$ cat config.mk
export PLATFORM = ihp-sg13g2
export DESIGN_NAME = sevenseg_scan_driver
export DESIGN_NICKNAME = d
export VERILOG_FILES = /design/src/rtl/sevenseg_scan_driver.sv
export SDC_FILE = /design/constraint.sdc
export NUM_CORES = 1
export LEC_CHECK = 0
export BUFFER_PORTS_ARGS = -buffer_cell sg13g2_buf_2
export CORE_MARGIN = 17
export CORE_UTILIZATION = 51
export DETAILED_ROUTE_END_ITERATION = 12
export GPL_TIMING_DRIVEN = 0
export HOLD_SLACK_MARGIN = 0.03
export PLACE_DENSITY = 0.75
export REMOVE_ABC_BUFFERS = 1
export SLEW_MARGIN = 30
export SYNTH_ARGS = -nofsm -noshare
export SYNTH_HDL_FRONTEND = slang
export SYNTH_SLANG_ARGS = --single-unit
$ cat constraint.sdc
create_clock -name clk_100MHz -period 1.5 [get_ports clk_100MHz]
set_clock_uncertainty 0.15 [all_clocks]
set_input_delay 0.15 -clock clk_100MHz [delete_from_list [all_inputs] [get_ports clk_100MHz]]
set_output_delay 0.15 -clock clk_100MHz [all_outputs]
set_load 0.05 [all_outputs]
$ cat src/rtl/sevenseg_scan_driver.sv
// Four-digit common-anode 7-segment scan driver.
// Shows "d3 d2 . d1 d0": one digit is lit per slot, with a dark guard cycle
// between slots to suppress ghosting. All four digits are captured together at
// the start of each frame, so a value that changes mid-frame cannot tear.
module sevenseg_scan_driver #(
  parameter int REFRESH_DIV   = 100000,  // clock cycles per digit slot, >= 2
  parameter int DP_POS        = 2,       // scan index whose decimal point is lit
  parameter bit BLANK_LEADING = 1'b1     // show a zero tens digit as blank
) (
  input  logic       clk_100MHz,
  input  logic       reset,        // asynchronous, active-low
  input  logic [3:0] digit0,
  input  logic [3:0] digit1,
  input  logic [3:0] digit2,
  input  logic [3:0] digit3,
  output logic [6:0] seg,
  output logic       dp,
  output logic [3:0] an,
  output logic       frame_start
);

  localparam int PW = (REFRESH_DIV > 1) ? $clog2(REFRESH_DIV) : 1;
  localparam logic [PW-1:0] PRESCALE_LAST = PW'(REFRESH_DIV - 1);
  localparam logic [1:0]    DP_IDX        = 2'(DP_POS);

  logic [PW-1:0] prescaler_reg;
  logic          tick;
  logic [1:0]    idx_reg;
  logic [1:0]    idx_next;
  logic          scan_active_reg;  // stays low until the first slot boundary
  logic          frame_latch;
  logic [3:0]    digit_in [4];
  logic [3:0]    snapshot [4];
  logic [3:0]    cur_digit;
  logic [6:0]    seg_next;

  assign tick        = (prescaler_reg == PRESCALE_LAST);
  assign idx_next    = idx_reg + 2'd1;
  assign frame_latch = tick && (idx_next == 2'd0);

  assign digit_in[0] = digit0;
  assign digit_in[1] = digit1;
  assign digit_in[2] = digit2;
  assign digit_in[3] = digit3;

  assign cur_digit = snapshot[idx_reg];

  // Slot-length prescaler; the terminal count marks a slot boundary.
  always_ff @(posedge clk_100MHz or negedge reset) begin
    if (!reset) begin
      prescaler_reg <= '0;
    end else if (tick) begin
      prescaler_reg <= '0;
    end else begin
      prescaler_reg <= prescaler_reg + 1'b1;
    end
  end

  // Scan index advances on every slot boundary; display is armed at the first one.
  always_ff @(posedge clk_100MHz or negedge reset) begin
    if (!reset) begin
      idx_reg         <= 2'd3;
      scan_active_reg <= 1'b0;
    end else if (tick) begin
      idx_reg         <= idx_next;
      scan_active_reg <= 1'b1;
    end
  end

  // Per-digit frame snapshot, captured only when the scan wraps to index 0.
  generate
    for (genvar gi = 0; gi < 4; gi++) begin : g_snapshot
      logic [3:0] digit_reg;

      // Capture this digit at the start of each frame.
      always_ff @(posedge clk_100MHz or negedge reset) begin
        if (!reset) begin
          digit_reg <= 4'd0;
        end else if (frame_latch) begin
          digit_reg <= digit_in[gi];
        end
      end

      assign snapshot[gi] = digit_reg;
    end
  endgenerate

  // BCD to active-low segments, with dash for non-BCD and optional leading blank.
  always_comb begin
    seg_next = 7'h3F;
    case (cur_digit)
      4'd0: seg_next = 7'h40;
      4'd1: seg_next = 7'h79;
      4'd2: seg_next = 7'h24;
      4'd3: seg_next = 7'h30;
      4'd4: seg_next = 7'h19;
      4'd5: seg_next = 7'h12;
      4'd6: seg_next = 7'h02;
      4'd7: seg_next = 7'h78;
      4'd8: seg_next = 7'h00;
      4'd9: seg_next = 7'h10;
      default: seg_next = 7'h3F;
    endcase
    if (BLANK_LEADING && (idx_reg == 2'd3) && (cur_digit == 4'd0)) begin
      seg_next = 7'h7F;
    end
  end

  // Registered display outputs: dark on boundaries and before arming, else the current digit.
  always_ff @(posedge clk_100MHz or negedge reset) begin
    if (!reset) begin
      an          <= 4'b1111;
      seg         <= 7'h7F;
      dp          <= 1'b1;
      frame_start <= 1'b0;
    end else begin
      frame_start <= frame_latch;
      if (tick || !scan_active_reg) begin
        an  <= 4'b1111;
        seg <= 7'h7F;
        dp  <= 1'b1;
      end else begin
        an  <= ~(4'b0001 << idx_reg);
        seg <= seg_next;
        dp  <= (idx_reg == DP_IDX) ? 1'b0 : 1'b1;
      end
    end
  end

endmodule

$ cat ihp-sg13g2_excerpts/config.mk
# From ihp-sg13g2/config.mk (excerpt)
# The design's config.mk overrides what is set with ?=.
export DONT_USE_CELLS += \
sg13g2_lgcp_1 \
sg13g2_sighold \
sg13g2_slgcp_1 \
sg13g2_dfrbp_2
export MIN_ROUTING_LAYER    ?= Metal2
export MAX_ROUTING_LAYER    ?= Metal5
$ cat ihp-sg13g2_excerpts/tech.lef
# From ihp-sg13g2/lef/sg13g2_tech.lef (excerpt)
LAYER Metal1
  TYPE ROUTING ;
  DIRECTION HORIZONTAL ;
  PITCH 0.42 ;
  WIDTH 0.16 ;
END Metal1
LAYER Metal2
  TYPE ROUTING ;
  DIRECTION VERTICAL ;
  PITCH 0.48 ;
  WIDTH 0.20 ;
END Metal2
LAYER Metal3
  TYPE ROUTING ;
  DIRECTION HORIZONTAL ;
  PITCH 0.42 ;
  WIDTH 0.20 ;
END Metal3
LAYER Metal4
  TYPE ROUTING ;
  DIRECTION VERTICAL ;
  PITCH 0.48 ;
  WIDTH 0.20 ;
END Metal4
LAYER Metal5
  TYPE ROUTING ;
  DIRECTION HORIZONTAL ;
  PITCH 0.42 ;
  WIDTH 0.20 ;
END Metal5
# From ihp-sg13g2/lef/sg13g2_stdcell.lef (excerpt)
SITE CoreSite
  CLASS CORE ;
  SIZE 0.48 BY 3.78 ;
END CoreSite
$ cat ihp-sg13g2_excerpts/setRC.tcl
# From ihp-sg13g2/setRC.tcl (excerpt)
# kohm/um and pF/um, for estimates until the routed wires are extracted.
set_layer_rc -layer Metal2 -resistance 2.53519E-03 -capacitance 1.69121E-04
set_layer_rc -layer Metal3 -resistance 1.54329E-03 -capacitance 1.82832E-04
set_layer_rc -layer Metal4 -resistance 6.31424E-04 -capacitance 1.66454E-04
set_layer_rc -layer Metal5 -resistance 6.84051E-04 -capacitance 8.57431E-05
set_wire_rc -signal -resistance 2.07259E-03 -capacitance 1.73072E-04
set_wire_rc -clock -resistance 2.48603E-03 -capacitance 1.44812E-04
$ cat ihp-sg13g2_excerpts/cells.lib
/* Excerpt of the cell library that the flow read, with its values unchanged. Cells: for some kinds
   of gate, the type with the most total area after synthesis of the first run. Some cells of the
   worst setup path after synthesis of the first run are included. Some of that path's arcs have
   their delay table, with only the index points near the path's slews and loads. The other tables
   are samples, cut to their first index points. Everything else is left out. */
/* ihp-sg13g2/lib/sg13g2_stdcell_typ_1p20V_25C.lib */
library (sg13g2_stdcell_typ_1p20V_25C) {
  delay_model : table_lookup;
  capacitive_load_unit (1,pf);
  leakage_power_unit : "1pW";
  time_unit : "1ns";
  voltage_unit : "1V";
  nom_temperature : 25;
  nom_voltage : 1.2;
  operating_conditions (sg13g2_stdcell_typ_1p20V_25C) {
    process : 1;
    temperature : 25;
    voltage : 1.2;
  }
  power_lut_template (POWER_7x7ds1) {
    variable_1 : input_transition_time;
    variable_2 : total_output_net_capacitance;
  }
  lu_table_template (TIMING_DELAY_7x7ds1) {
    variable_1 : input_net_transition;
    variable_2 : total_output_net_capacitance;
  }
  power_lut_template (passive_POWER_7x1ds1) {
    variable_1 : input_transition_time;
  }
  cell (sg13g2_and4_1) {
    area : 14.5152;
    pin (X) {
      direction : "output";
      function : "(A*B*C*D)";
      timing () {
        related_pin : "B";
        timing_sense : positive_unate;
        timing_type : combinational;
        cell_rise (TIMING_DELAY_7x7ds1) {
          index_1 ("0.0186, 0.0966");
          index_2 ("0.001, 0.0234, 0.039");
          values ( \
            "0.127583, 0.210797, 0.255763", \
            "0.157046, 0.240545, 0.285983" \
          );
        }
      }
    }
    pin (A) {
      direction : "input";
      capacitance : 0.00236977;
    }
    pin (B) {
      direction : "input";
      capacitance : 0.00249579;
    }
    pin (C) {
      direction : "input";
      capacitance : 0.00249119;
    }
    pin (D) {
      direction : "input";
      capacitance : 0.00249915;
    }
  }
  cell (sg13g2_dfrbpq_1) {
    area : 48.9888;
    cell_leakage_power : 510.516;
    pin (Q) {
      direction : "output";
      function : "IQ";
      timing () {
        related_pin : "CLK";
        timing_sense : non_unate;
        timing_type : rising_edge;
        cell_rise (TIMING_DELAY_7x7ds1) {
          index_1 ("0.0186, 0.0966");
          index_2 ("0.001, 0.0234, 0.039");
          values ( \
            "0.156312, 0.221556, 0.264872", \
            "0.193883, 0.259702, 0.303134" \
          );
        }
      }
    }
    pin (CLK) {
      direction : "input";
      capacitance : 0.00276968;
      internal_power () {
        rise_power (passive_POWER_7x1ds1) {
          index_1 ("0.0186, 0.0966, 0.174");
          values ( \
            "0.0110468, 0.0106605, 0.0106869" \
          );
        }
      }
    }
    pin (D) {
      direction : "input";
      capacitance : 0.00141962;
    }
    pin (RESET_B) {
      direction : "input";
      capacitance : 0.00508666;
    }
    ff (IQ,IQN) {
      clear : "RESET_B'";
      clocked_on : "CLK";
      next_state : "D";
    }
  }
  cell (sg13g2_inv_1) {
    area : 5.4432;
    cell_leakage_power : 63.0032;
    pin (Y) {
      direction : "output";
      function : "!(A)";
    }
    pin (A) {
      direction : "input";
      capacitance : 0.00286745;
    }
  }
  cell (sg13g2_mux2_1) {
    area : 18.144;
    cell_leakage_power : 246.339;
    pin (X) {
      direction : "output";
      function : "(!S*A0)+(S*A1)";
      internal_power () {
        related_pin : "S";
        rise_power (POWER_7x7ds1) {
          index_1 ("0.0186, 0.0966, 0.174");
          index_2 ("0.001, 0.0234, 0.039");
          values ( \
            "0.00907677, 0.00945737, 0.00948487", \
            "0.00898543, 0.00934673, 0.00940513", \
            "0.00895423, 0.00924473, 0.00930633" \
          );
        }
      }
    }
    pin (A0) {
      direction : "input";
      capacitance : 0.00278055;
    }
    pin (A1) {
      direction : "input";
      capacitance : 0.00288461;
    }
    pin (S) {
      direction : "input";
      capacitance : 0.00505031;
    }
  }
  cell (sg13g2_nand2_1) {
    area : 7.2576;
    pin (Y) {
      direction : "output";
      function : "!(A*B)";
      timing () {
        related_pin : "B";
        timing_sense : negative_unate;
        timing_type : combinational;
        cell_fall (TIMING_DELAY_7x7ds1) {
          index_1 ("0.0186, 0.0966");
          index_2 ("0.001, 0.0234");
          values ( \
            "0.0350609, 0.128175", \
            "0.0596944, 0.16506" \
          );
        }
      }
    }
    pin (A) {
      direction : "input";
      capacitance : 0.00288593;
    }
    pin (B) {
      direction : "input";
      capacitance : 0.00297812;
    }
  }
  cell (sg13g2_nor2_1) {
    area : 7.2576;
    cell_leakage_power : 82.9235;
    pin (Y) {
      direction : "output";
      function : "!(A+B)";
    }
    pin (A) {
      direction : "input";
      capacitance : 0.00304068;
    }
    pin (B) {
      direction : "input";
      capacitance : 0.00291906;
    }
  }
  cell (sg13g2_nor4_2) {
    area : 21.7728;
    pin (Y) {
      direction : "output";
      function : "!(A+B+C+D)";
      timing () {
        related_pin : "A";
        timing_sense : negative_unate;
        timing_type : combinational;
        cell_rise (TIMING_DELAY_7x7ds1) {
          index_1 ("0.0186, 0.0966");
          index_2 ("0.001, 0.0468");
          values ( \
            "0.111204, 0.386114", \
            "0.13666, 0.41212" \
          );
        }
      }
    }
    pin (A) {
      direction : "input";
      capacitance : 0.00575888;
    }
    pin (B) {
      direction : "input";
      capacitance : 0.00571716;
    }
    pin (C) {
      direction : "input";
      capacitance : 0.00567206;
    }
    pin (D) {
      direction : "input";
      capacitance : 0.00553397;
    }
  }
  cell (sg13g2_xnor2_1) {
    area : 14.5152;
    cell_leakage_power : 194.767;
    pin (Y) {
      direction : "output";
      function : "!(A^B)";
    }
    pin (A) {
      direction : "input";
      capacitance : 0.00562179;
    }
    pin (B) {
      direction : "input";
      capacitance : 0.00508831;
    }
  }
}
The excerpt's cells in the synthesized netlist of the first run
{ "synth_cell_usage": {"columns": ["cell", "n", "total_area_um2"], "rows": [
  ["dfrbpq_1", 48, 2351.5],
  ["mux2_1", 11, 199.6],
  ["xnor2_1", 12, 174.2],
  ["inv_1", 20, 108.9],
  ["nor2_1", 13, 94.3],
  ["nand2_1", 10, 72.6],
  ["and4_1", 4, 58.1],
  ["nor4_2", 2, 43.5],
  ["types not in the excerpt (20)", 77, 972.5],
  ["total", 197, 4075.1]
]} }

Cell delays on the worst setup path before layout of the first run
Ideal clock, no wire load.
{ "synth_path_start": {"kind": "reg-to-reg", "launch_clk_at_ns": 0.0000} }
{ "synth_arcs": {"columns": ["cell", "pins", "edge_in_out", "input_transition_ns", "fanout", "output_load_pF", "arc_delay_ns"], "rows": [
  ["dfrbpq_1", "CLK->Q", "rise->rise", 0.0000, 5, 0.0171, 0.1940],
  ["and4_1", "B->X", "rise->rise", 0.0788, 1, 0.0027, 0.1565],
  ["buf_2", "A->X", "rise->rise", 0.0382, 6, 0.0201, 0.0948],
  ["nand2_1", "B->Y", "rise->fall", 0.0527, 2, 0.0089, 0.0804],
  ["nor4_2", "A->Y", "fall->rise", 0.0709, 7, 0.0392, 0.3581],
  ["buf_8", "A->X", "rise->rise", 0.3880, 10, 0.0510, 0.1851],
  ["mux2_1", "S->X", "rise->fall", 0.0532, 1, 0.0014, 0.1547]
]} }
{ "synth_path_end": {"arrival_time_ns": 1.2238, "required_ns": 1.2284, "setup_slack_ns": 0.0046} }

==> metrics.md, run 1 <==
| Metric | Value |
|---|---|
| Status | finished clean |
| CTS Buffer Depth | 2 |
| Post-detail-place hpwl | 4.368 mm |
| Gr usage total | 0.05714 |
| Synth Warn # | 1 |
| Avg Cell Area, Syn | 20.69 um2 |
| Tcrit/Tclk final | 0.9452 |
| Final min period | 1.418 ns |
| Antenna diodes | 0 |
| Crit path required time | 1.46 ns |
| Pin count of the biggest net entering global routing | 9 |
| Vias in the first global route | 1611 |
| Row count | 23 |
| DIE AREA | 15230 um2 |
| Crit end category | register |
| DRC violations left | 0 |
| Largest family of logic cells by synthesized area | simple AND/OR/NAND/NOR gates |
| Synthesis-stage register bit count | 48 |
| Max reg flops | 17 |
| Setup violations, final | 0 |
| Pwr/cell area | 451.8 nW/um2 |
| Worst slew pin tran | 0.2328 ns |
| Port Buf Inserts | 30 |
| Fmax | 0.7053 GHz |
| Height of the die | 123.4 um |
| Inst Count DP | 233 |
| P&R area growth vs syn | 22.22% |
| Detailed Route Iter0 Violations | 67 |
| Global-route wire length before repair | 9.878 mm |
| Max-fanout violation count | 0 |
| Core area | 7720 um2 |
| Commonest non-fill, non-tap cell in the layout | dfrbpq_1 |
| Unrepaired setup endpoints after global routing | no |
| Well Taps | 0 |
| Total gr overflow | 0 |
| WL Metal4 | 65 um |
| Sequential area share after synthesis | 0.5770 |
| Pleak | 204.0 nW |
| Initial antenna violation count | 0 |
| Worst Setup Path Type | reg -> reg |
| Metal2 Wirelength | 3.522 mm |
| Routed WL | 6.274 mm |
| Post-DRT Antenna Nets | 0 |
| Die width | 123.4 um |
| Max Slew Vio Count | 0 |
| CP Max Fanout | 8 |
| Metal3 WL | 2.682 mm |
| Number of CTS-inserted buffers | 9 |
| Tightest Hold Check Type | in -> async |
| Fill cells | 368 |
| Pre-Repair DR Iteration Count | 4 |
| Share of layout cells above drive strength 1 | 0.2582 |
| Routed vias | 1608 |
| Worst Path Arrival | 1.38 ns |
| Startpoint class of the critical path | register |
| Drt wl/cell | 22.81 um |
| Max cap viols | 0 |
| Most frequent cells in the layout | dfrbpq_1 (38), buf_2 (34), buf_1 (24), inv_1 (20), dlygate4sd3_1 (16) |
| Final std cells w/o fill | 275 |
| Compound-Gate Fraction of Synth Area | 0.04407 |
| Total power | 2.250 mW |
| Cell variety after synth | 28 |
| Post-synthesis xor/xnor area fraction | 0.05699 |
| Cells after synthesis | 197 |
| Fin nets | 295 |
| Multiplexer share of the synthesized area | 0.1158 |
| Post-layout util | 0.6451 |
| CTS tree | built |
| Max VDD drop | 4311 uV |
| Cell area after synthesis | 4075 um2 |
| H-tree depth | 3 |
| Initial core utilization | 0.5278 |
| Fin Hold WS | 0.1114 ns |
| Slew headroom | 0.9072 |
| Clk slew on worst S/H paths | 0.05 ns |
| Simple-Gate Fraction of Synth Area | 0.1603 |
| Worst skew pair latency | 0.23 ns |
| Clk sinks | 48 |
| Via-to-Cell Ratio | 5.847 |
| Highest Signal Layer | Metal5 |
| GPL Wtd Cong | 0.4948 |
| CTS root buffer | buf_4 |
| I/O pins | 31 |
| Final Hold Viols | 0 |
cells in the mapped netlist (all sizes together):
cell    count  area share
a21o        2      0.0062
a21oi       5       0.011
a221oi      3       0.011
a22oi       1      0.0027
and2        4      0.0089
and3        4       0.012
and4        4       0.014
buf         8       0.019
dfrbpq     48        0.58
inv        20       0.027
mux2       17       0.078
mux4        4       0.037
nand2      10       0.018
nand2b      2      0.0045
nand3       6       0.013
nand4       8       0.021
nor2       13       0.023
nor2b       4       0.012
nor3        7       0.016
nor4        2       0.011
o21ai       6       0.013
or2         3      0.0067
xnor2      12       0.043
xor2        4       0.014
where the power goes:
| group | switching, mW | internal (mW) | total (mW) |
|---|---|---|---|
| Clock | 0.253 | 0.220 | 0.474 |
| Sequential | 0 | 1.72 | 1.72 |
| Combinational | 0.0234 | 0.0360 | 0.0595 |
final cells by class:
type	count	area, um2	area share
multi-input cells	121	1557	0.3126
inverters	20	108.9	0.02186
flip-flops and latches	48	2370	0.4758
clock buffers	9	130.6	0.02623
repair buffers	77	814.7	0.1636
routing by layer:
layer | up-vias | global-route usage
Metal3 | 24 | 0.08701
Metal2 | 707 | 0.1499
Metal1 | 875 | -
Metal5 | - | 0
Metal4 | 2 | 0
through the flow:
| step | setup WS [ns] | instance area [um2] | TNS (ns) |
|---|---|---|---|
| after floorplan | -0.2012 | 3997 | -2.986 |
| after global placement | -0.4756 | 4269 | -7.798 |
| after detailed placement | -0.3629 | 4371 | -4.127 |
| after CTS | 0.005833 | 4841 | 0 |
| after global routing | 0.005049 | 4981 | 0 |
| final | 0.08220 | 4981 | 0 |
kinds of logic after synthesis:
kind of cell | after synthesis
buf+inv | 28
xor+xnor | 16
flops | 48
mux | 21
simple gates | 67
compound gates | 17
critical path, stage by stage, from the launching register on:
cell and delay [ns]:
dfrbpq_2 0.19, nor2b_2 0.11, nand4_1 0.19, nor4_2 0.26, buf_8 0.14, buf_8 0.08, mux2_2 0.17
path summary, 6_finish.rpt:
path	start	endpoint	slack, ns	cells after the start
worst max-delay path	prescaler_reg[15]	g_snapshot[3].digit_reg[0]	0.08	6
worst min-delay path	reset	seg[5]	0.11	2
worst max register to register	prescaler_reg[15]	g_snapshot[3].digit_reg[0]	0.08	6
worst min register to register	prescaler_reg[0]	prescaler_reg[0]	0.13	1
max in group asynchronous	reset	prescaler_reg[0]	0.73	3
min in group clk_100MHz	prescaler_reg[0]	prescaler_reg[0]	0.13	1
repair_timing:
| action | 4_1_cts | 5_1_grt |
|---|---|---|
| hold endpoints to repair | 16 | 0 |
| hold buffers | 16 | 0 |
| gates resized for setup | 8 | 14 |
| setup buffers | 5 | 12 |
| pin swaps | 3 | 6 |
| endpoints found under the setup margin | 22 | 30 |
(Power assumes the default switching activity.)
==> run 2, diff against run 1 <==
- CELL_PAD_IN_SITES_DETAIL_PLACEMENT: unset -> 1
- CELL_PAD_IN_SITES_GLOBAL_PLACEMENT: unset -> 2
- CORE_UTILIZATION: 51 -> 36
- PLACE_DENSITY: 0.75 -> 0.74
- SKIP_CTS_REPAIR_TIMING: unset -> 1
- SKIP_LAST_GASP: unset -> 1
==> run 2 against run 1 <==
Against the previous run:
- register-to-register slack worse by 0.02 ns
- final area rose by 0.40%
- critical path depth did not move
- fmax shrank 1.2%
- largest cell class unchanged
- flip-flop and latch count unchanged
- total power grew 0.50%
- clock power up 2%
- die area is 29% higher
- cell count is 1.8% higher
- non-clock buffer count increased by 5
==> metrics.md, run 2 (synthesis gave the netlist of run 1 again) <==
| Metric | Value |
|---|---|
| I/O pins | 31 |
| Fmax | 0.6970 GHz |
| Worst slew pin tran | 0.2527 ns |
| Global-route wire length before repair | 10.61 mm |
| Pleak | 369.0 nW |
| Tightest Hold Check Type | in -> async |
| Fin Hold WS | 0.1266 ns |
| CP Max Fanout | 8 |
| Post-DRT Antenna Nets | 0 |
| Most frequent cells in the layout | dfrbpq_1 (43), buf_2 (35), buf_1 (29), inv_1 (20), dlygate4sd3_1 (16) |
| Grt Metal4 use | 0 |
| Via-to-Cell Ratio | 5.707 |
| GR Layer Usage Metal3 | 0.07848 |
| Max reg flops | 17 |
| Pre-Repair DR Iteration Count | 3 |
| Height of the die | 140.4 um |
| Share of layout cells above drive strength 1 | 0.2429 |
| Port Buf Inserts | 30 |
| Worst skew pair latency | 0.23 ns |
| Post-layout util | 0.4619 |
| Final Hold Viols | 0 |
| Crit path required time | 1.47 ns |
| Pin count of the biggest net entering global routing | 9 |
| Max Slew Vio Count | 0 |
| Reg-to-Reg Start | idx_reg[0] |
| Tcrit/Tclk final | 0.9565 |
| Gr usage total | 0.04843 |
| R2R Setup Slk | 0.07 ns |
| Final std cells w/o fill | 280 |
| P&R area growth vs syn | 22.71% |
| Die width | 140.4 um |
| DIE AREA | 19710 um2 |
| Number of CTS-inserted buffers | 9 |
| Pwr/cell area | 452.3 nW/um2 |
| H-tree depth | 3 |
| Drt wl/cell | 25.20 um |
| Clk sinks | 48 |
| Post-route setup slack | 0.06522 ns |
| Antenna diodes | 0 |
| Final min period | 1.435 ns |
| Worst Setup Path Type | reg -> reg |
| R2R depth | 6 |
| Vias in the first global route | 1690 |
| Slew headroom | 0.8992 |
| Max cap viols | 0 |
| Well Taps | 0 |
| Crit end category | register |
| Routed WL | 7.057 mm |
| Most Crowded Layer GR | Metal2 |
| Row count | 27 |
| Detailed Route Iter0 Violations | 108 |
| Core area | 10830 um2 |
| Post-detail-place hpwl | 4.895 mm |
| Metal2 GRT Util | 0.1199 |
| Initial core utilization | 0.3764 |
| GPL Wtd Cong | 0.4792 |
| Fill cells | 701 |
| Startpoint class of the critical path | register |
| Fin nets | 300 |
| Total gr overflow | 0 |
| Reg2reg end | seg[5] |
| Worst Path Arrival | 1.40 ns |
| Inst Count DP | 234 |
| Setup violations, final | 0 |
| CTS root buffer | buf_4 |
| DP Worst Slack | -0.3941 ns |
| DRC violations left | 0 |
| Status | finished clean |
| Clk slew on worst S/H paths | 0.04 ns |
| Initial antenna violation count | 0 |
| Commonest non-fill, non-tap cell in the layout | dfrbpq_1 |
| Max-fanout violation count | 0 |
| CTS Buffer Depth | 2 |
| CTS tree | built |
| Routed vias | 1598 |
| Max VDD drop | 3151 uV |
-- run 2: cell count changes in the layout (fill, tap and decap cells not counted), sizes merged --
| cell | change |
|---|---|
| buf | +5 |
-- run 2: stage by stage --
step           power, mW  instance area (um2)  TNS (ns)
2_1_floorplan      1.738                 3997    -2.986
3_3_place_gp       1.767                 4269    -9.111
3_5_place_dp       1.773                 4378    -4.831
4_1_cts            2.248                 4509    -5.177
5_1_grt            2.330                 5000   -0.1777
6_report           2.262                 5000         0
-- run 2: cell type report --
| class | count | area, um2 | area share |
|---|---|---|---|
| Sequential cell | 48 | 2361 | 0.4721 |
| Timing Repair Buffer | 82 | 836.4 | 0.1673 |
| Inverter | 20 | 108.9 | 0.02177 |
| Multi-Input combinational cell | 121 | 1564 | 0.3128 |
| Clock buffer | 9 | 130.6 | 0.02612 |
-- run 2: per-layer routing --
layer   up-vias  part of all wire  routed length [um]
Metal3        0              0.44                3091
Metal4        0                 0                   0
Metal5        -                 0                   0
Metal2      708              0.56                3966
Metal1      890                 -                   -
-- run 2: critical path, cell delays in order (launching register included) --
cell	delay, ns
dfrbpq_2	0.25
mux4_1	0.28
buf_1	0.16
nor3_2	0.18
a221oi_1	0.11
buf_2	0.11
and3_1	0.08
-- run 2: report_power, final --
group,switching [mW],total (mW),internal (mW)
clock,0.263,0.484,0.220
combinational,0.0251,0.0615,0.0364
sequential,0,1.72,1.72
-- run 2: worst max path at each step --
stage | from | end | slack, ns
CTS | prescaler_reg[9] | g_snapshot[3].digit_reg[2] | -0.41
floorplan | prescaler_reg[9] | g_snapshot[1].digit_reg[3] | -0.20
finish | idx_reg[0] | seg[5] | 0.07
global placement | prescaler_reg[9] | g_snapshot[3].digit_reg[1] | -0.53
detailed placement | prescaler_reg[9] | g_snapshot[3].digit_reg[0] | -0.39
global route | prescaler_reg[15] | g_snapshot[3].digit_reg[2] | -0.03
==> run 3, diff against run 2 <==
- PLACE_DENSITY: 0.74 -> 0.78
==> run 3 against run 2 <==
Against the previous run:
- sequential share of layout area up 0.63 points
- fmax shrank 0.98%
- via count is 0.19% higher
- setup slack worse by 0.014 ns
- wire length down 4.5%
- global-route usage about the same
- critical path type unchanged
- cell count shrank 2.5%
- largest power group unchanged
- worst hold slack better by 0.011 ns
- total power is 0.33% lower
- critical path depth is 1 higher
- clock-buffer cell count is the same
==> metrics.md, run 3 (synthesis gave the netlist of run 1 again) <==
| Metric | Value |
|---|---|
| Status | finished clean |
| Initial antenna violation count | 0 |
| Clk sinks | 48 |
| R2R depth | 7 |
| Clk slew on worst S/H paths | 0.04 ns |
| I/O pins | 31 |
| Setup violations, final | 0 |
| H-tree depth | 3 |
| CP delay by family, top | simple AND/OR/NAND/NOR gates |
| Global-route wire length before repair | 10.64 mm |
| Post-layout util | 0.4565 |
| Commonest non-fill, non-tap cell in the layout | dfrbpq_1 |
| Slew headroom | 0.8337 |
| Hold Path Depth | 1 |
| Worst Hold End | prescaler_reg[0] |
| Tcrit/Tclk final | 0.9660 |
| Sw Pwr | 0.2806 mW |
| Most frequent cells in the layout | dfrbpq_1 (41), buf_2 (32), buf_1 (23), inv_1 (20), dlygate4sd3_1 (16) |
| Number of CTS-inserted buffers | 9 |
| Max cap viols | 0 |
| Critical-path cell list | nor2b_2 -> nand4_1 -> buf_4 -> nor4_2 -> buf_8 -> buf_4 -> mux2_2 |
| Highest Signal Layer | Metal4 |
| WL Metal4 | 49 um |
| Vias in the first global route | 1748 |
| Metal2 Wirelength | 3.613 mm |
| Fmax | 0.6901 GHz |
| Most used cell, CP | buf_4 |
| Gr usage total | 0.04858 |
| Inst Count DP | 234 |
| Worst Setup Path Type | reg -> reg |
| CTS tree | built |
| CP max-delay cell | dfrbpq_2 |
| Buf/Inv on CP | 3 |
| Pwr/cell area | 456.1 nW/um2 |
| CTS root buffer | buf_4 |
| P&R area growth vs syn | 21.28% |
| Crit-path max cell delay | 0.21 ns |
| Core area | 10830 um2 |
| Metal3 WL | 3.074 mm |
| Total gr overflow | 0 |
| Fin Hold WS | 0.1378 ns |
| Pre-Repair DR Iteration Count | 4 |
| Drt wl/cell | 24.68 um |
| DRC violations left | 0 |
| Well Taps | 0 |
| Via-to-Cell Ratio | 5.864 |
| Fill cells | 718 |
| Worst Path Arrival | 1.41 ns |
| Crit end category | register |
| Worst slew pin tran | 0.4170 ns |
| Row count | 27 |
| Post-detail-place hpwl | 4.935 mm |
| Pleak | 370.9 nW |
| Die width | 140.4 um |
| Initial core utilization | 0.3764 |
| DIE AREA | 19710 um2 |
| Reg2reg end | g_snapshot[3].digit_reg[0] |
| Detailed Route Iter0 Violations | 114 |
| CTS Buffer Depth | 2 |
| Final Hold Viols | 0 |
| Routed vias | 1601 |
| Max VDD drop | 3817 uV |
| R2R Setup Slk | 0.05 ns |
| Share of layout cells above drive strength 1 | 0.2454 |
| Final min period | 1.449 ns |
| Height of the die | 140.4 um |
| Routed WL | 6.737 mm |
| Post-DRT Antenna Nets | 0 |
| Crit path required time | 1.46 ns |
| Max Slew Vio Count | 0 |
| Multi-input gate area | 1553 um2 |
| Clock power frac | 0.211 |
| FF/Latch Area | 2364 um2 |
| Net Sw Frac | 0.1245 |
| Max reg flops | 17 |
| Port Buf Inserts | 30 |
| CP Max Fanout | 8 |
| Internal power | 1.973 mW |
| Hold Path Origin | prescaler_reg[0] |
| GPL Wtd Cong | 0.4772 |
| Unrepaired setup endpoints after global routing | yes |
| Post-route setup TNS | 0 ns |
| Final std cells w/o fill | 273 |
| Pin count of the biggest net entering global routing | 9 |
| Reg-to-Reg Start | prescaler_reg[9] |
| Worst skew pair latency | 0.23 ns |
| Comb power frac | 0.027 |
| Antenna diodes | 0 |
| Fin nets | 293 |
| Max-fanout violation count | 0 |
| Startpoint class of the critical path | register |
| Tightest Hold Check Type | reg -> reg |
| Sequential share of power | 0.761 |
## run 3: how the worst max path moves through the flow
stage                                            end  slack, ns  depth (start not counted)        startpoint
after floorplan           g_snapshot[1].digit_reg[3]      -0.20                          4  prescaler_reg[9]
after global placement    g_snapshot[2].digit_reg[3]      -0.50                          4  prescaler_reg[9]
final                     g_snapshot[3].digit_reg[0]       0.05                          7  prescaler_reg[9]
after global routing      g_snapshot[3].digit_reg[2]      -0.02                          6  prescaler_reg[0]
after detailed placement  g_snapshot[3].digit_reg[2]      -0.38                          6  prescaler_reg[9]
after CTS                 g_snapshot[3].digit_reg[0]      -0.39                          6  prescaler_reg[9]
## run 3: worst register-to-register path, delay by kind of cell (launching register included)
family	cells	stage delay, ns
DFF	1	0.21
muxes	1	0.18
and+or+nand+nor	3	0.43
buffers and inverters	3	0.36
## run 3: power by group through the flow
| stage | Clock, mW | Combinational, mW | Sequential, mW |
|---|---|---|---|
| global placement | 0 | 0.0297 | 1.74 |
| floorplan | 0 | 0.0000188 | 1.74 |
| detailed placement | 0 | 0.0364 | 1.74 |
| finish | 0.477 | 0.0610 | 1.72 |
| global route | 0.549 | 0.0673 | 1.71 |
| CTS | 0.498 | 0.0365 | 1.71 |
## run 3: metal layers
| layer | vias up | track usage |
|---|---|---|
| Metal4 | 0 | 0 |
| Metal3 | 8 | 0.08154 |
| Metal1 | 872 | - |
| Metal2 | 721 | 0.1166 |
| Metal5 | - | 0 |
## run 3: per-stage QoR
step / worst slack, ns / cell area [um2] / power [mW]
floorplan: -0.2012 / 3997 / 1.738
global placement: -0.5017 / 4269 / 1.767
detailed placement: -0.3775 / 4378 / 1.773
CTS: -0.3929 / 4509 / 2.247
global route: -0.01827 / 4942 / 2.329
finish: 0.05102 / 4942 / 2.254
## run 3: cell type report
type / count / share of cell area
clock buffer: 9 / 0.02643
inverter: 20 / 0.02203
multi-input combinational: 121 / 0.3142
sequential: 48 / 0.4783
timing repair buffer: 75 / 0.1590
